[config.mk]
export PLATFORM = ihp-sg13g2
export DESIGN_NAME = alarm_unit
export DESIGN_NICKNAME = d
export VERILOG_FILES = /design/src/rtl/alarm_unit_pkg.sv /design/src/rtl/alarm_tone_gen.sv /design/src/rtl/alarm_unit.sv
export SDC_FILE = /design/constraint.sdc
export NUM_CORES = 1
export LEC_CHECK = 0
export BUFFER_PORTS_ARGS = -buffer_cell sg13g2_buf_1
export CAP_MARGIN = 5
export CORE_MARGIN = 20
export CORE_UTILIZATION = 62
export CTS_CLUSTER_SIZE = 8
export DETAILED_ROUTE_END_ITERATION = 10
export PLACE_DENSITY = 0.87
export RECOVER_POWER = 25
export SLEW_MARGIN = 20
export SYNTH_ARGS = -nofsm -noshare
export SYNTH_HDL_FRONTEND = slang
export SYNTH_SLANG_ARGS = --single-unit
[constraint.sdc]
create_clock -name clk -period 3.7 [get_ports clk]
set_input_delay 0.555 -clock clk [delete_from_list [all_inputs] [get_ports clk]]
set_output_delay 0.555 -clock clk [all_outputs]
set_load 0.02 [all_outputs]
[src/rtl/alarm_unit_pkg.sv]
// ============================================================
// alarm_unit_pkg: shared FSM state type, BCD limits and defaults
// Rev 1.0
// ============================================================
`default_nettype none

package alarm_unit_pkg;

  typedef enum logic [1:0] {
    ST_IDLE   = 2'd0,
    ST_SET    = 2'd1,
    ST_RING   = 2'd2,
    ST_SNOOZE = 2'd3
  } state_t;

  localparam logic [7:0] c_HR_MAX  = 8'h23;
  localparam logic [7:0] c_MIN_MAX = 8'h59;

  localparam int c_CLK_HZ_DEF     = 100_000_000;
  localparam int c_TONE_HZ_DEF    = 2000;
  localparam int c_BLINK_HZ_DEF   = 2;
  localparam int c_RING_SEC_DEF   = 60;
  localparam int c_SNOOZE_SEC_DEF = 300;

  // Two-digit BCD increment that wraps to 00 after max (no carry out).
  function automatic logic [7:0] bcd_inc(input logic [7:0] v, input logic [7:0] max);
    if (v == max) return 8'h00;
    if (v[3:0] == 4'd9) return {v[7:4] + 4'd1, 4'd0};
    return {v[7:4], v[3:0] + 4'd1};
  endfunction

endpackage

`default_nettype wire

[src/rtl/alarm_tone_gen.sv]
// ============================================================
// alarm_tone_gen: free-running prescalers for buzzer tone and LED blink
// Rev 1.0
// ============================================================
`default_nettype none

module alarm_tone_gen
  import alarm_unit_pkg::*;
#(
  parameter int CLK_HZ   = c_CLK_HZ_DEF,
  parameter int TONE_HZ  = c_TONE_HZ_DEF,
  parameter int BLINK_HZ = c_BLINK_HZ_DEF
) (
  input  logic clk,
  input  logic reset,
  output logic o_tone,
  output logic o_blink
);

  localparam int c_TONE_HALF  = (CLK_HZ / (2 * TONE_HZ) > 1) ? CLK_HZ / (2 * TONE_HZ) : 1;
  localparam int c_BLINK_HALF = (CLK_HZ / (2 * BLINK_HZ) > 1) ? CLK_HZ / (2 * BLINK_HZ) : 1;
  localparam int c_TONE_W     = (c_TONE_HALF > 1) ? $clog2(c_TONE_HALF) : 1;
  localparam int c_BLINK_W    = (c_BLINK_HALF > 1) ? $clog2(c_BLINK_HALF) : 1;
  localparam logic [c_TONE_W-1:0]  c_TONE_LAST  = c_TONE_W'(c_TONE_HALF - 1);
  localparam logic [c_BLINK_W-1:0] c_BLINK_LAST = c_BLINK_W'(c_BLINK_HALF - 1);

  logic [c_TONE_W-1:0]  r_tone_cnt;
  logic [c_BLINK_W-1:0] r_blink_cnt;
  logic                 r_tone;
  logic                 r_blink;

  always_ff @(posedge clk or posedge reset) begin
    if (reset) begin
      r_tone_cnt <= '0;
      r_tone     <= 1'b0;
    end else if (r_tone_cnt == c_TONE_LAST) begin
      r_tone_cnt <= '0;
      r_tone     <= ~r_tone;
    end else begin
      r_tone_cnt <= r_tone_cnt + 1'b1;
    end
  end

  always_ff @(posedge clk or posedge reset) begin
    if (reset) begin
      r_blink_cnt <= '0;
      r_blink     <= 1'b0;
    end else if (r_blink_cnt == c_BLINK_LAST) begin
      r_blink_cnt <= '0;
      r_blink     <= ~r_blink;
    end else begin
      r_blink_cnt <= r_blink_cnt + 1'b1;
    end
  end

  assign o_tone  = r_tone;
  assign o_blink = r_blink;

endmodule

`default_nettype wire

[src/rtl/alarm_unit.sv]
// ============================================================
// alarm_unit: alarm-time storage, match/trigger, ring/snooze FSM
// Rev 1.0
// ============================================================
`default_nettype none

module alarm_unit
  import alarm_unit_pkg::*;
#(
  parameter int CLK_HZ     = c_CLK_HZ_DEF,
  parameter int TONE_HZ    = c_TONE_HZ_DEF,
  parameter int BLINK_HZ   = c_BLINK_HZ_DEF,
  parameter int RING_SEC   = c_RING_SEC_DEF,
  parameter int SNOOZE_SEC = c_SNOOZE_SEC_DEF
) (
  input  logic       clk,
  input  logic       reset,
  input  logic [3:0] h2,
  input  logic [3:0] h1,
  input  logic [3:0] m2,
  input  logic [3:0] m1,
  input  logic [3:0] s2,
  input  logic [3:0] s1,
  input  logic       alarm_en,
  input  logic       set_mode,
  input  logic       hr_up,
  input  logic       min_up,
  input  logic       stop,
  input  logic       snooze,
  output logic [3:0] ah2,
  output logic [3:0] ah1,
  output logic [3:0] am2,
  output logic [3:0] am1,
  output logic       ringing,
  output logic       buzzer,
  output logic       alarm_led
);

  localparam int c_CNT_MAX = (RING_SEC > SNOOZE_SEC) ? RING_SEC : SNOOZE_SEC;
  localparam int c_CNT_W   = $clog2(c_CNT_MAX + 1);
  localparam logic [c_CNT_W-1:0] c_RING_LAST   = c_CNT_W'(RING_SEC - 1);
  localparam logic [c_CNT_W-1:0] c_SNOOZE_LAST = c_CNT_W'(SNOOZE_SEC - 1);

  state_t               r_state;
  state_t               w_state_nxt;
  logic [3:0]           r_s1_q;
  logic                 r_tick_en;
  logic                 r_match_q;
  logic [c_CNT_W-1:0]   r_sec_cnt;
  logic [7:0]           r_alarm_hr;
  logic [7:0]           r_alarm_min;
  logic                 r_ringing;
  logic                 r_buzzer;
  logic                 r_led;
  logic                 w_tick;
  logic                 w_match;
  logic                 w_trigger;
  logic                 w_tone;
  logic                 w_blink;
  logic                 w_ringing_nxt;
  logic                 w_buzzer_nxt;
  logic                 w_led_nxt;

  alarm_tone_gen #(
    .CLK_HZ   (CLK_HZ),
    .TONE_HZ  (TONE_HZ),
    .BLINK_HZ (BLINK_HZ)
  ) u_tone_gen (
    .clk     (clk),
    .reset   (reset),
    .o_tone  (w_tone),
    .o_blink (w_blink)
  );

  // The first cycle after reset has no valid previous seconds digit.
  assign w_tick    = r_tick_en & (s1 != r_s1_q);
  assign w_match   = alarm_en & ({h2, h1, m2, m1} == {r_alarm_hr, r_alarm_min}) & ({s2, s1} == 8'h00);
  assign w_trigger = w_match & ~r_match_q;

  always_ff @(posedge clk or posedge reset) begin
    if (reset) begin
      r_state   <= ST_IDLE;
      r_s1_q    <= 4'd0;
      r_tick_en <= 1'b0;
      r_match_q <= 1'b0;
    end else begin
      r_state   <= w_state_nxt;
      r_s1_q    <= s1;
      r_tick_en <= 1'b1;
      r_match_q <= w_match;
    end
  end

  always_comb begin
    w_state_nxt = r_state;
    case (r_state)
      ST_IDLE: begin
        if (set_mode)       w_state_nxt = ST_SET;
        else if (w_trigger) w_state_nxt = ST_RING;
      end
      ST_SET: begin
        if (!set_mode) w_state_nxt = ST_IDLE;
      end
      ST_RING: begin
        if (set_mode)                                w_state_nxt = ST_SET;
        else if (!alarm_en || stop)                  w_state_nxt = ST_IDLE;
        else if (snooze)                             w_state_nxt = ST_SNOOZE;
        else if (w_tick && r_sec_cnt == c_RING_LAST) w_state_nxt = ST_IDLE;
      end
      ST_SNOOZE: begin
        if (set_mode)                                  w_state_nxt = ST_SET;
        else if (!alarm_en || stop)                    w_state_nxt = ST_IDLE;
        else if (w_tick && r_sec_cnt == c_SNOOZE_LAST) w_state_nxt = ST_RING;
      end
      default: w_state_nxt = ST_IDLE;
    endcase
  end

  always_comb begin
    w_ringing_nxt = (w_state_nxt == ST_RING);
    w_buzzer_nxt  = (w_state_nxt == ST_RING) & w_tone;
    w_led_nxt     = 1'b0;
    case (w_state_nxt)
      ST_IDLE:   w_led_nxt = alarm_en;
      ST_SET:    w_led_nxt = 1'b0;
      ST_RING:   w_led_nxt = w_blink;
      ST_SNOOZE: w_led_nxt = 1'b1;
      default:   w_led_nxt = 1'b0;
    endcase
  end

  always_ff @(posedge clk or posedge reset) begin
    if (reset) begin
      r_ringing <= 1'b0;
      r_buzzer  <= 1'b0;
      r_led     <= 1'b0;
    end else begin
      r_ringing <= w_ringing_nxt;
      r_buzzer  <= w_buzzer_nxt;
      r_led     <= w_led_nxt;
    end
  end

  // One counter serves both RING and SNOOZE; any state change restarts it.
  always_ff @(posedge clk or posedge reset) begin
    if (reset) begin
      r_sec_cnt <= '0;
    end else if (w_state_nxt != r_state) begin
      r_sec_cnt <= '0;
    end else if (w_tick && (r_state == ST_RING || r_state == ST_SNOOZE)) begin
      r_sec_cnt <= r_sec_cnt + 1'b1;
    end
  end

  always_ff @(posedge clk or posedge reset) begin
    if (reset) begin
      r_alarm_hr  <= 8'h00;
      r_alarm_min <= 8'h00;
    end else if (r_state == ST_SET) begin
      if (hr_up)  r_alarm_hr  <= bcd_inc(r_alarm_hr, c_HR_MAX);
      if (min_up) r_alarm_min <= bcd_inc(r_alarm_min, c_MIN_MAX);
    end
  end

  assign ah2       = r_alarm_hr[7:4];
  assign ah1       = r_alarm_hr[3:0];
  assign am2       = r_alarm_min[7:4];
  assign am1       = r_alarm_min[3:0];
  assign ringing   = r_ringing;
  assign buzzer    = r_buzzer;
  assign alarm_led = r_led;

endmodule

`default_nettype wire

=== Word-level counts from Yosys, hierarchy flattened ===
Cells that the tools add are included.

* Flip-flop bits (word level): 78
* Bits in latches: 0
* RAM bits: 0
* ROM bits: 0
* Output and inout bits: 19
* Word-level logic and storage cells: 102
* Memories kept: 0

* Add/sub/neg operators: 7
* Multipliers: 0
* Divide/modulo/power cells: 0
* Magnitude comparators: 0
* Equal/unequal tests: 17
* Shifts and indexed selects: 0
* Multiplexer cells: 38
* Bitwise operators: 8
* Reduce and logical (&&, ||, !) cells: 16

{| class="wikitable"
|+ Operators by type and width
! kind !! number
|-
| $mux W8 || 8
|-
| $add A25 B1 Y25 const B || 1
|-
| $eq A25 B25 Y1 const B || 1
|-
| $mux W25 || 1
|-
| $mux W2 || 10
|-
| $mux W9 || 2
|-
| $add A4 B1 Y4 const B || 4
|-
| $eq A16 B16 Y1 || 1
|-
| $add A15 B1 Y15 const B || 1
|-
| $eq A15 B15 Y1 const B || 1
|-
| $mux W15 || 1
|-
| $mux W1 || 14
|-
| $add A9 B1 Y9 const B || 1
|-
| $eq A9 B6 Y1 const B || 1
|-
| $eq A9 B9 Y1 const B || 1
|-
| $eq A2 B2 Y1 const B || 4
|-
| $eq A4 B4 Y1 const B || 2
|-
| $eq A8 B6 Y1 const B || 1
|-
| $eq A8 B7 Y1 const B || 1
|-
| $logic_not A8 Y1 || 1
|-
| $pmux W2 S4 || 1
|-
| $reduce_and A3 Y1 || 2
|-
| $reduce_bool A2 Y1 || 3
|-
| $and A1 B1 Y1 || 5
|-
| other kinds (10) || 18
|}

=== Depth between registers and ports, before layout ===
Gate-level depths: netlist of run 1.

* Depth after elaboration: 10
* Depth in mapped cells: 8
* Gate-level depth less buffers: 6

=== Modules after synthesis ===
From an unflattened synthesis of run 1, not the netlist that was laid out.

* Cell total of the unflattened synthesis: 377
* Area, all modules: 6998.1 sq um

{| class="wikitable"
|+ By module, submodules not included
! module !! times used !! cells an instance !! area each (sq um)
|-
| alarm_unit || 1 || 207 || 3565.3
|-
| alarm_tone_gen || 1 || 170 || 3432.8
|}

=== Least setup slack after synthesis of run 1 ===
No wires, ideal clock.

* Kind: input-to-reg
* Start: input port s1[3]
* End: register r_buzzer, in the netlist buzzer
* Arrival time: 1.328 ns
* Required time: 3.583 ns
* Path slack: 2.256 ns
* Stages: 6
* Buffers on the path: 0
* Cell sequence: nor4_1 -> nand3b_1 -> nor3_1 -> nand3_1 -> a221oi_1 -> and2_1

* Word-level cells in the longest chain between the ends: 10
* Elaborated cells between the ends (all ways): 19

{| class="wikitable"
|+ Ends and longest elaborated chain
! element !! line !! text
|-
| start: declaration || alarm_unit.sv:23 || <nowiki>input logic [3:0] s1,</nowiki>
|-
| $ne A4 B4 Y1 || alarm_unit.sv:76 || <nowiki>assign w_tick = r_tick_en & (s1 != r_s1_q);</nowiki>
|-
| $and A1 B1 Y1 || alarm_unit.sv:76 ||
|-
| $logic_and A1 B1 Y1 || alarm_unit.sv:108 || <nowiki>else if (w_tick && r_sec_cnt == c_RING_LAST) w_state_nxt = ST_IDLE;</nowiki>
|-
| $mux W2 || alarm_unit.sv:108 ||
|-
| $mux W2 || alarm_unit.sv:107 || <nowiki>else if (snooze) w_state_nxt = ST_SNOOZE;</nowiki>
|-
| $mux W2 || alarm_unit.sv:106 || <nowiki>else if (!alarm_en || stop) w_state_nxt = ST_IDLE;</nowiki>
|-
| $mux W2 || alarm_unit.sv:105 || <nowiki>if (set_mode) w_state_nxt = ST_SET;</nowiki>
|-
| $pmux W2 S4 (*) || alarm_unit.sv:96 || <nowiki>case (r_state)</nowiki>
|-
| $eq A2 B2 Y1 (*) || -- ||
|-
| via w_ringing_nxt || alarm_unit.sv:60 || <nowiki>logic w_ringing_nxt;</nowiki>
|-
| $and A1 B1 Y1 (*) || alarm_unit.sv:121 || <nowiki>w_buzzer_nxt = (w_state_nxt == ST_RING) & w_tone;</nowiki>
|-
| via w_buzzer_nxt || alarm_unit.sv:61 || <nowiki>logic w_buzzer_nxt;</nowiki>
|-
| end signal: assignment || alarm_unit.sv:139 || <nowiki>r_buzzer <= w_buzzer_nxt;</nowiki>
|-
| end: declaration || alarm_unit.sv:53 || <nowiki>logic r_buzzer;</nowiki>
|}

Mark *: on every way through the listed nets, which the timed path passes. The rest lies on a longest branch.
A chain may end at the register's enable or synchronous reset.

=== Worst setup path after layout of run 1 ===
* Start: register u_tone_gen.r_blink_cnt[0]
* End: register u_tone_gen.r_blink_cnt[22]

* Word-level cells in the longest chain between the ends: 2
* Elaborated cells between the ends (all ways): 3

{| class="wikitable"
|+ Ends and longest elaborated chain
! element !! line !! text
|-
| start: declaration || alarm_tone_gen.sv:28 || <nowiki>logic [c_BLINK_W-1:0] r_blink_cnt;</nowiki>
|-
| start signal: assignment || alarm_tone_gen.sv:52 || <nowiki>r_blink_cnt <= r_blink_cnt + 1'b1;</nowiki>
|-
| $add A25 B1 Y25 or $eq A25 B25 Y1 (tied branches) || alarm_tone_gen.sv:52, alarm_tone_gen.sv:48 ||
|-
| $mux W25 (*) || alarm_tone_gen.sv:48 || <nowiki>end else if (r_blink_cnt == c_BLINK_LAST) begin</nowiki>
|}

Mark *: on every way between the ends. The rest lies on a longest branch, timed or not.

==> results_dict.tcl, run 1 <==
set metrics [dict create \
    cts-root-buf "buf_4" \
    wl_metal4_um 397 \
    grt_max_degree 17 \
    wl_um 11100 \
    route.metal3.wl_um 4390 \
    start_kind "register" \
    cts_max_level 4 \
    synth.most_common_cell "dfrbpq_1" \
    crit_path_end "u_tone_gen.r_blink_cnt[22]" \
    drt_iter0_drc 153 \
    critPathRequiredTime_ps 3910 \
    reg2reg_depth 6 \
    crit_path_frequent_cell "nor2_1" \
    worst_slew_pin_slew_ps 487 \
    worstPathArrival_ps 2020 \
    antenna_found_initial 0 \
    total_power_uw 2090 \
    synthTopCellsByArea "dfrbpq_1 (55%), xnor2_1 (9.4%), xor2_1 (5.9%), nor2_1 (3.8%), nand4_1 (3.6%)" \
    synthTopCellsByCount "dfrbpq_1 (78), xnor2_1 (45), nor2_1 (36)" \
    synth_cell_type_count 30 \
    cp_slowest_cell "nor3_1" \
    cap_violations 0 \
    drt_first_pass_iters 4 \
    cts_hold_buf 0 \
    num-nets-final 491 \
    dp_hpwl_um 8450 \
    vias 2878 \
    power_density_nw_per_um2 268 \
    peakVddDrop_v 0.00203 \
    yosys_warnings 1 \
    swShare_pct 20.6 \
    drv_slew 0 \
    fin_util_pct 72.3 \
    initial_core_util_pct 64.5 \
    numClockSinks 78 \
    rsz0062_at_grt "false" \
    min_period_over_period_pct 48.8 \
    grt_pass1_vias 2852 \
    ys_ff_latch 78 \
    slew_headroom_pct 80.6 \
    finClkSkew_ps 4.54 \
    synth_nets 410 \
    path_class "register to register" \
    wl_per_cell_um 24.1 \
    grt_use_total_pct 7.50 \
    io_buffers 50 \
    combPwrFrac_pct 11.9 \
    path_max_fanout 7 \
    grt_pass1_wl_um 18100 \
    timing.hold.ws_ps 277 \
    synthCells 378 \
    hold_violations 0 \
    drc_errors 0 \
    setup_ws_ps 1890 \
    die_h_um 146 \
    clk_pin_slew_worst_paths_ps 30 \
    cp-end-kind "register" \
    n_tap_cell 0 \
    whs_path_depth 1 \
    violations "fanout limit" \
    pwr-share-clk_pct 25.4 \
    place_congestion 0.512 \
    die_w_um 146 \
    core_region_area_sq_um 10800 \
    drv_fanout 1 \
    hold_path.class "register to register" \
    synth.top_cell.area_share_pct 55.0 \
    cts_resized 0 \
    cts_buffers 17 \
    outcome "finished, violations left" \
    dieArea_sq_um 21300 \
    cts_setup_buffers 0 \
    p_leak_uw 0.231 \
    avgSynthCellArea_sq_um 18.4 \
    num_antenna_cells 0 \
    min_period_ps 1810 \
    r2r_setup_slack_ps 1890 \
    wl_metal2_um 6270 \
    drive_above_1_share_pct 4.58 \
    num_rows 27 \
    grt_overflow 0 \
    cts_tree "done" \
    ios 51 \
    postRouteAntennaNets 0 \
    cts_buffer_depth 2 \
    setup-tns-final_ps 0 \
    viasPerCell 6.27 \
    r2r-start "u_tone_gen.r_blink_cnt[0]" \
    pwr-share-seq_pct 62.7 \
    yosys.area.top_type "dfrbpq_1" \
    dp_slack_ps 1920 \
    cp-startpoint "u_tone_gen.r_blink_cnt[0]" \
    intPower_uw 1660 \
    switching_power_uw 429 \
    synth_area_sq_um 6950 \
    setup_viol 0 \
    path_cells "nand4_1 -> nor2_1 -> nand2_1 -> nor3_1 -> buf_1 -> nor2_1" \
    r2r-end "u_tone_gen.r_blink_cnt[22]" \
    synthToLayoutAreaGrowth_pct 12.1 \
    slowest_delay_ps 420 \
    ys_seq_area_share_pct 55.0 \
    synth-main-ff-cell "dfrbpq_1" \
    max_freq_mhz 553 \
    clkLatencyLatePin_ps 330 \
]
worst max-delay path: cells and delay by family (launching register included):
kind | cells | cell delay [ps]
AND/OR/NAND/NOR | 5 | 1190
buffers and inverters | 1 | 260
flip-flops | 1 | 240
worst min path at each step:
stage	from	endpoint	slack [ps]
2_1_floorplan	u_tone_gen.o_tone	u_tone_gen.o_tone	250
3_3_place_gp	u_tone_gen.o_blink	u_tone_gen.o_blink	270
3_5_place_dp	u_tone_gen.o_tone	u_tone_gen.o_tone	270
4_1_cts	u_tone_gen.o_tone	u_tone_gen.o_tone	280
5_1_grt	u_tone_gen.o_tone	u_tone_gen.o_tone	290
6_report	u_tone_gen.o_tone	u_tone_gen.o_tone	280
cell usage in the layout (no fill, tap or decap):
| cell | synthesis | routed |
|---|---|---|
| and3_1 | 3 | 3 |
| nor2_2 | 1 | 1 |
| nor3_1 | 11 | 11 |
| buf_4 | 0 | 1 |
| dfrbpq_1 | 78 | 78 |
| nor4_1 | 10 | 10 |
| buf_8 | 0 | 16 |
| a21oi_1 | 7 | 7 |
| nor2_1 | 36 | 36 |
| or2_1 | 3 | 3 |
| mux2_1 | 2 | 2 |
| nand3b_1 | 5 | 5 |
| o21ai_1 | 13 | 13 |
| buf_1 | 4 | 69 |
| or3_1 | 1 | 1 |
| a221oi_1 | 2 | 2 |
| and2_1 | 12 | 12 |
| nand3_1 | 26 | 26 |
| nand2b_1 | 8 | 8 |
| xnor2_1 | 45 | 45 |
| inv_1 | 17 | 19 |
| and4_2 | 1 | 1 |
| and4_1 | 2 | 2 |
| a21o_1 | 5 | 5 |
| tiehi | 1 | 1 |
| nor4_2 | 2 | 2 |
| nor2b_1 | 3 | 4 |
| xor2_1 | 28 | 28 |
| nand2_1 | 25 | 25 |
| nand4_1 | 23 | 23 |
through the flow:
step | cells | instance area, sq um
after detailed placement | 440 | 7390
final | 459 | 7790
after CTS | 459 | 7790
after floorplan | 378 | 6950
after global placement | 440 | 7390
after global routing | 459 | 7790
registers in the layout (all words and copies together) (netlist names):
register and flops:
u_tone_gen.o_tone 1, buzzer 1, u_tone_gen.r_blink_cnt 25, u_tone_gen.o_blink 1, r_alarm_hr 8, r_match_q 1, r_tick_en 1, r_s1_q 4
u_tone_gen.r_tone_cnt 15, alarm_led 1, r_state 2, r_sec_cnt 9, ringing 1, r_alarm_min 8
cells by family after synthesis:
family | share of synthesized area, %
simple gates | 23.0
compound gates | 3.94
xor+xnor | 15.3
flops | 55.0
mux | 0.522
buf+inv | 2.14
other cells | 0.104
cell type report:
class                   instances  area [sq um]
inverters                      17          92.5
clock inverters                 2          10.9
fillers                       473          2990
flip-flops and latches         78          3820
tie cells                       1          7.26
clock buffers                  17           392
repair buffers                 69           501
multi-input cells             275          2970
power groups by stage:
stage | clock network [uW] | logic, uW | registers, uW
2_1_floorplan | 0 | 134 | 1340
3_3_place_gp | 0 | 241 | 1320
3_5_place_dp | 0 | 248 | 1320
4_1_cts | 543 | 250 | 1310
5_1_grt | 571 | 275 | 1320
6_report | 531 | 248 | 1310
metal layers:
metal   global-route usage, %  up-vias  part of all wire [%]
Metal2                   21.4     1282                    57
Metal4                      0        0                   3.6
Metal5                      0        -                     0
Metal1                      -     1514                     -
Metal3                   10.0       82                    40
Note: power is estimated with default switching activity, not from simulation.
==> run 2, diff against run 1 <==
CORE_UTILIZATION = 58   (was 62)
PLACE_DENSITY = 0.82   (was 0.87)
clock period = 1.75 ns   (was 3.7 ns; I/O delays follow)
==> run 2 against run 1 <==
  * Combinational power up 120%
  * Worst hold slack got worse by 220 ps
  * Critical path type unchanged
  * The flow still finishes with violations (fanout limit)
  * First-iteration DRC count fell by 0.65%
==> results_dict.tcl, run 2 (synthesis gave the netlist of run 1 again) <==
set metrics [dict create \
    path_max_fanout 7 \
    drv_fanout 1 \
    worst_slew_pin_slew_ps 415 \
    wl_per_cell_um 23.9 \
    drive_above_1_share_pct 4.95 \
    hold_path.class "input pin to register" \
    cap_violations 0 \
    intPower_uw 3510 \
    largest_register_ffs 25 \
    core_region_area_sq_um 11500 \
    grt_use_total_pct 7.19 \
    critPathRequiredTime_ps 1970 \
    dp_slack_ps 163 \
    cts_resized 0 \
    setup_viol 0 \
    vias 2829 \
    violations "fanout limit" \
    min_period_ps 1590 \
    drc_errors 0 \
    synthToLayoutAreaGrowth_pct 13.1 \
    num_antenna_cells 0 \
    cts_tree "done" \
    num_rows 28 \
    power_density_nw_per_um2 563 \
    cp-end-kind "register" \
    peakVddDrop_v 0.00529 \
    ios 51 \
    place_congestion 0.492 \
    clkLatencyLatePin_ps 330 \
    drt_iter0_drc 152 \
    initial_core_util_pct 60.2 \
    swShare_pct 20.5 \
    cts_setup_buffers 0 \
    grt_pass1_vias 2889 \
    worstPathArrival_ps 1810 \
    switching_power_uw 908 \
    min_period_over_period_pct 91.0 \
    antenna_found_initial 0 \
    pwr-share-seq_pct 62.2 \
    hold_violations 0 \
    wl_um 11100 \
    dieArea_sq_um 22300 \
    regMostFlops "u_tone_gen.r_blink_cnt" \
    grtUsagemetal3_pct 10.1 \
    numClockSinks 78 \
    clk_pin_slew_worst_paths_ps 30 \
    grt_overflow 0 \
    io_buffers 50 \
    slew_headroom_pct 83.5 \
    drv_slew 0 \
    cts_buffer_depth 2 \
    die_w_um 149 \
    max_freq_mhz 628 \
    combPwrFrac_pct 12.2 \
    rsz0062_at_grt "false" \
    cts_hold_buf 0 \
    finClkSkew_ps 2.90 \
    viasPerCell 6.08 \
    layout_commonest_cell "dfrbpq_1" \
    setup_ws_ps 157 \
    setup-tns-final_ps 0 \
    cts_buffers 17 \
    largest_registers "u_tone_gen.r_blink_cnt x25, u_tone_gen.r_tone_cnt x15, r_sec_cnt x9" \
    path_class "register to register" \
    use_metal2_pct 19.8 \
    nFillCells 536 \
    start_kind "register" \
    n_tap_cell 0 \
    p_leak_uw 0.273 \
    use_metal4_pct 0 \
    die_h_um 149 \
    num-nets-final 497 \
    grt.busiest_layer "Metal2" \
    cts_max_level 4 \
    grt_pass1_wl_um 17700 \
    grt_max_degree 17 \
    postRouteAntennaNets 0 \
    pwr-share-clk_pct 25.5 \
    drt_first_pass_iters 4 \
    outcome "finished, violations left" \
    cts-root-buf "buf_4" \
    dp_hpwl_um 8480 \
    layout_common_cells "dfrbpq_1 (78), buf_1 (74), xnor2_1 (45)" \
]
## run 2: path summary, 6_finish.rpt
kind / startpoint / to / slack, ps / depth (start not counted)
worst min-delay path: s1[3] / r_s1_q[3] / 50 / 1
worst max-delay path: u_tone_gen.r_blink_cnt[11] / u_tone_gen.r_blink_cnt[19] / 160 / 6
worst min register to register: u_tone_gen.o_tone / u_tone_gen.o_tone / 280 / 1
min in group asynchronous: reset / u_tone_gen.r_blink_cnt[3] / 230 / 2
max in group asynchronous: reset / r_sec_cnt[7] / 980 / 4
worst max register to register: u_tone_gen.r_blink_cnt[11] / u_tone_gen.r_blink_cnt[19] / 160 / 6
## run 2: metal layers
layer | routed length, um | share of wire (%) | up-vias
Metal5 | 0 | 0 | -
Metal4 | 273 | 2.5 | 0
Metal3 | 4460 | 40 | 60
Metal2 | 6380 | 57 | 1243
Metal1 | - | - | 1526
## run 2: final cells by class
type,instances,area (sq um),share of cell area (%)
Inverter,17,92.5,1.18
Timing Repair Buffer,75,561,7.14
Clock inverter,2,10.9,0.139
Sequential cell,78,3820,48.6
Tie cell,1,7.26,0.0924
Clock buffer,17,392,4.99
Multi-Input combinational cell,275,2970,37.8
## run 2: power by group through the flow
stage                     registers [uW]  clock network [uW]  logic, uW
after floorplan                     2830                   0        284
after global placement              2770                   0        528
after detailed placement            2780                   0        543
after CTS                           2750                1150        547
after global routing                2770                1220        600
final                               2750                1130        540
## run 2: per-stage QoR
| stage | hold WS (ps) | instances | cell area (sq um) | total power (uW) | utilization (%) |
|---|---|---|---|---|---|
| after floorplan | 255 | 378 | 6950 | 3110 | - |
| after global placement | 269 | 446 | 7450 | 3300 | 64.6 |
| final | 53.7 | 465 | 7850 | 4420 | 68.1 |
| after detailed placement | 269 | 446 | 7450 | 3320 | 64.6 |
| after CTS | 40.0 | 465 | 7860 | 4450 | 68.1 |
| after global routing | 24.6 | 465 | 7850 | 4590 | 68.1 |
## run 2: worst max-delay path, cell delays in order, from the launching register on
cell and delay [ps]:
dfrbpq_1 230, nand4_1 260, nor4_1 200, nand4_1 180, nor3_1 380, buf_8 180
nor2_1 50
==> run 3, diff against run 2 <==
--- a/config.mk
+++ b/config.mk
@@ -9,7 +9,9 @@
 export CAP_MARGIN = 5
+export CELL_PAD_IN_SITES_DETAIL_PLACEMENT = 1
+export CELL_PAD_IN_SITES_GLOBAL_PLACEMENT = 2
 export CORE_MARGIN = 20
-export CORE_UTILIZATION = 58
+export CORE_UTILIZATION = 40
 export CTS_CLUSTER_SIZE = 8
 export DETAILED_ROUTE_END_ITERATION = 10
-export PLACE_DENSITY = 0.82
+export PLACE_DENSITY_LB_ADDON = 0.1
 export RECOVER_POWER = 25
==> constraint.sdc (replaced) <==
create_clock -name clk -period 1.75 [get_ports clk]
set_input_delay 0.175 -clock clk [delete_from_list [all_inputs] [get_ports clk]]
set_output_delay 0.175 -clock clk [all_outputs]
set_load 0.02 [all_outputs]
==> run 3 against run 2 <==
  * The run still ends with fanout limit unresolved
  * Critical endpoint is now u_tone_gen.r_blink_cnt[14]
  * Cell area rose by 0.72%
  * Register-to-register slack better by 110 ps
  * Die area rose by 32%
  * Worst setup slack improved by 110 ps
  * Core utilization decreased by 21 points
==> results_dict.tcl, run 3 (synthesis gave the netlist of run 1 again) <==
set metrics [dict create \
    largest_registers "u_tone_gen.r_blink_cnt x25, u_tone_gen.r_tone_cnt x15, r_sec_cnt x9" \
    total_power_uw 4460 \
    wl_per_cell_um 25.5 \
    n_tap_cell 0 \
    path_max_fanout 5 \
    cp-startpoint "u_tone_gen.r_blink_cnt[0]" \
    drt_first_pass_iters 4 \
    cts_max_level 4 \
    drv_fanout 1 \
    grt_pass1_vias 3037 \
    p_leak_uw 0.560 \
    viasPerCell 5.97 \
    cts_tree "done" \
    drive_above_1_share_pct 4.68 \
    core_region_area_sq_um 16900 \
    r2r_setup_slack_ps 270 \
    cts_hold_buf 4 \
    antenna_found_initial 0 \
    grt_pass1_wl_um 19400 \
    peakVddDrop_v 0.0158 \
    drt_iter0_drc 88 \
    place_congestion 0.468 \
    r2r-end "u_tone_gen.r_blink_cnt[14]" \
    dieArea_sq_um 29500 \
    violations "fanout limit" \
    dp_hpwl_um 9230 \
    cts_buffers 17 \
    die_h_um 172 \
    cts_resized 0 \
    start_kind "register" \
    wl_um 12000 \
    io_buffers 50 \
    min_period_ps 1480 \
    cap_violations 0 \
    num_rows 34 \
    vias 2806 \
    cts-root-buf "buf_4" \
    initial_core_util_pct 41.1 \
    grt_use_total_pct 5.88 \
    combPwrFrac_pct 12.9 \
    layout_common_cells "dfrbpq_1 (78), buf_1 (76), xnor2_1 (45)" \
    grt_overflow 0 \
    seq_area_sq_um 3820 \
    hold_path_end "alarm_led" \
    synthToLayoutAreaGrowth_pct 13.9 \
    slew_headroom_pct 86.5 \
    num_antenna_cells 0 \
    die_w_um 172 \
    largest_register_ffs 25 \
    rsz0062_at_grt "false" \
    hold_path_startpoint "alarm_en" \
    drv_slew 0 \
    hold_violations 0 \
    swShare_pct 21.1 \
    pwr-share-seq_pct 61.3 \
    min_period_over_period_pct 84.7 \
    max_freq_mhz 675 \
    cp-end-kind "register" \
    grt_max_degree 17 \
    drc_errors 0 \
    cts_setup_buffers 0 \
    clk_pin_slew_worst_paths_ps 30 \
    setup-tns-final_ps 0 \
    fin_util_pct 46.8 \
    setup_viol 0 \
    intPower_uw 3520 \
    num-nets-final 502 \
    reg2reg_depth 6 \
    finClkSkew_ps 3.50 \
    whs_path_depth 3 \
    power_density_nw_per_um2 564 \
    outcome "finished, violations left" \
    postRouteAntennaNets 0 \
    worst_slew_pin_slew_ps 338 \
    critPathRequiredTime_ps 1960 \
    pwr-share-clk_pct 25.8 \
    nFillCells 1115 \
    cts_buffer_depth 2 \
    clkLatencyLatePin_ps 330 \
    worstPathArrival_ps 1690 \
    regMostFlops "u_tone_gen.r_blink_cnt" \
    multi_input_area_sq_um 2970 \
    hold_path.class "input pin to register" \
    switching_power_uw 944 \
    numClockSinks 78 \
    ios 51 \
    r2r-start "u_tone_gen.r_blink_cnt[0]" \
    layout_commonest_cell "dfrbpq_1" \
    path_class "register to register" \
]
## run 3: cell count changes in the layout (fill, tap and decap cells not counted)
cell           change
buf_1              +2
dlygate4sd3_1      +4
buf_8              -1
## run 3: stage by stage
| stage | worst slack (ps) | hold WS [ps] | cell area, sq um | std cells |
|---|---|---|---|---|
| final | 268 | 47.7 | 7910 | 470 |
| after detailed placement | 264 | 273 | 7440 | 447 |
| after CTS | 254 | 33.6 | 7910 | 470 |
| after floorplan | 12.6 | 207 | 6950 | 378 |
| after global routing | 109 | 23.5 | 7910 | 470 |
| after global placement | 291 | 269 | 7440 | 447 |
## run 3: worst max-delay path by stage
stage	end	slack, ps	depth (start not counted)
detailed placement	u_tone_gen.r_blink_cnt[14]	260	6
global route	u_tone_gen.o_blink	110	6
global placement	u_tone_gen.r_blink_cnt[14]	290	6
floorplan	alarm_led	10	1
finish	u_tone_gen.r_blink_cnt[14]	270	6
CTS	u_tone_gen.r_blink_cnt[14]	250	6
## run 3: routing by layer
metal	GRT usage (%)	vias to the layer above	routed length (um)
Metal1	-	1535	-
Metal2	15.7	1265	6910
Metal3	8.63	6	5050
Metal4	0	0	27
Metal5	0	-	0
## run 3: power groups by stage
stage | clock network, uW | logic [uW] | registers, uW
detailed placement | 0 | 577 | 2770
global route | 1270 | 635 | 2760
floorplan | 0 | 284 | 2830
global placement | 0 | 566 | 2770
CTS | 1200 | 585 | 2740
finish | 1150 | 574 | 2740
## run 3: critical path, cell delays in order, from the launching register on
cell and delay, ps:
dfrbpq_1 230, nand4_1 280, nor4_2 260, and4_2 270, nand4_1 140, xor2_1 130
nor2_2 50
## run 3: area by class of cell
class,count,share of cell area [%]
multi-input cells,275,37.5
tie cells,1,0.0917
inverters,17,1.17
clock buffers,17,4.95
flip-flops and latches,78,48.3
repair buffers,80,7.80
clock inverters,2,0.138
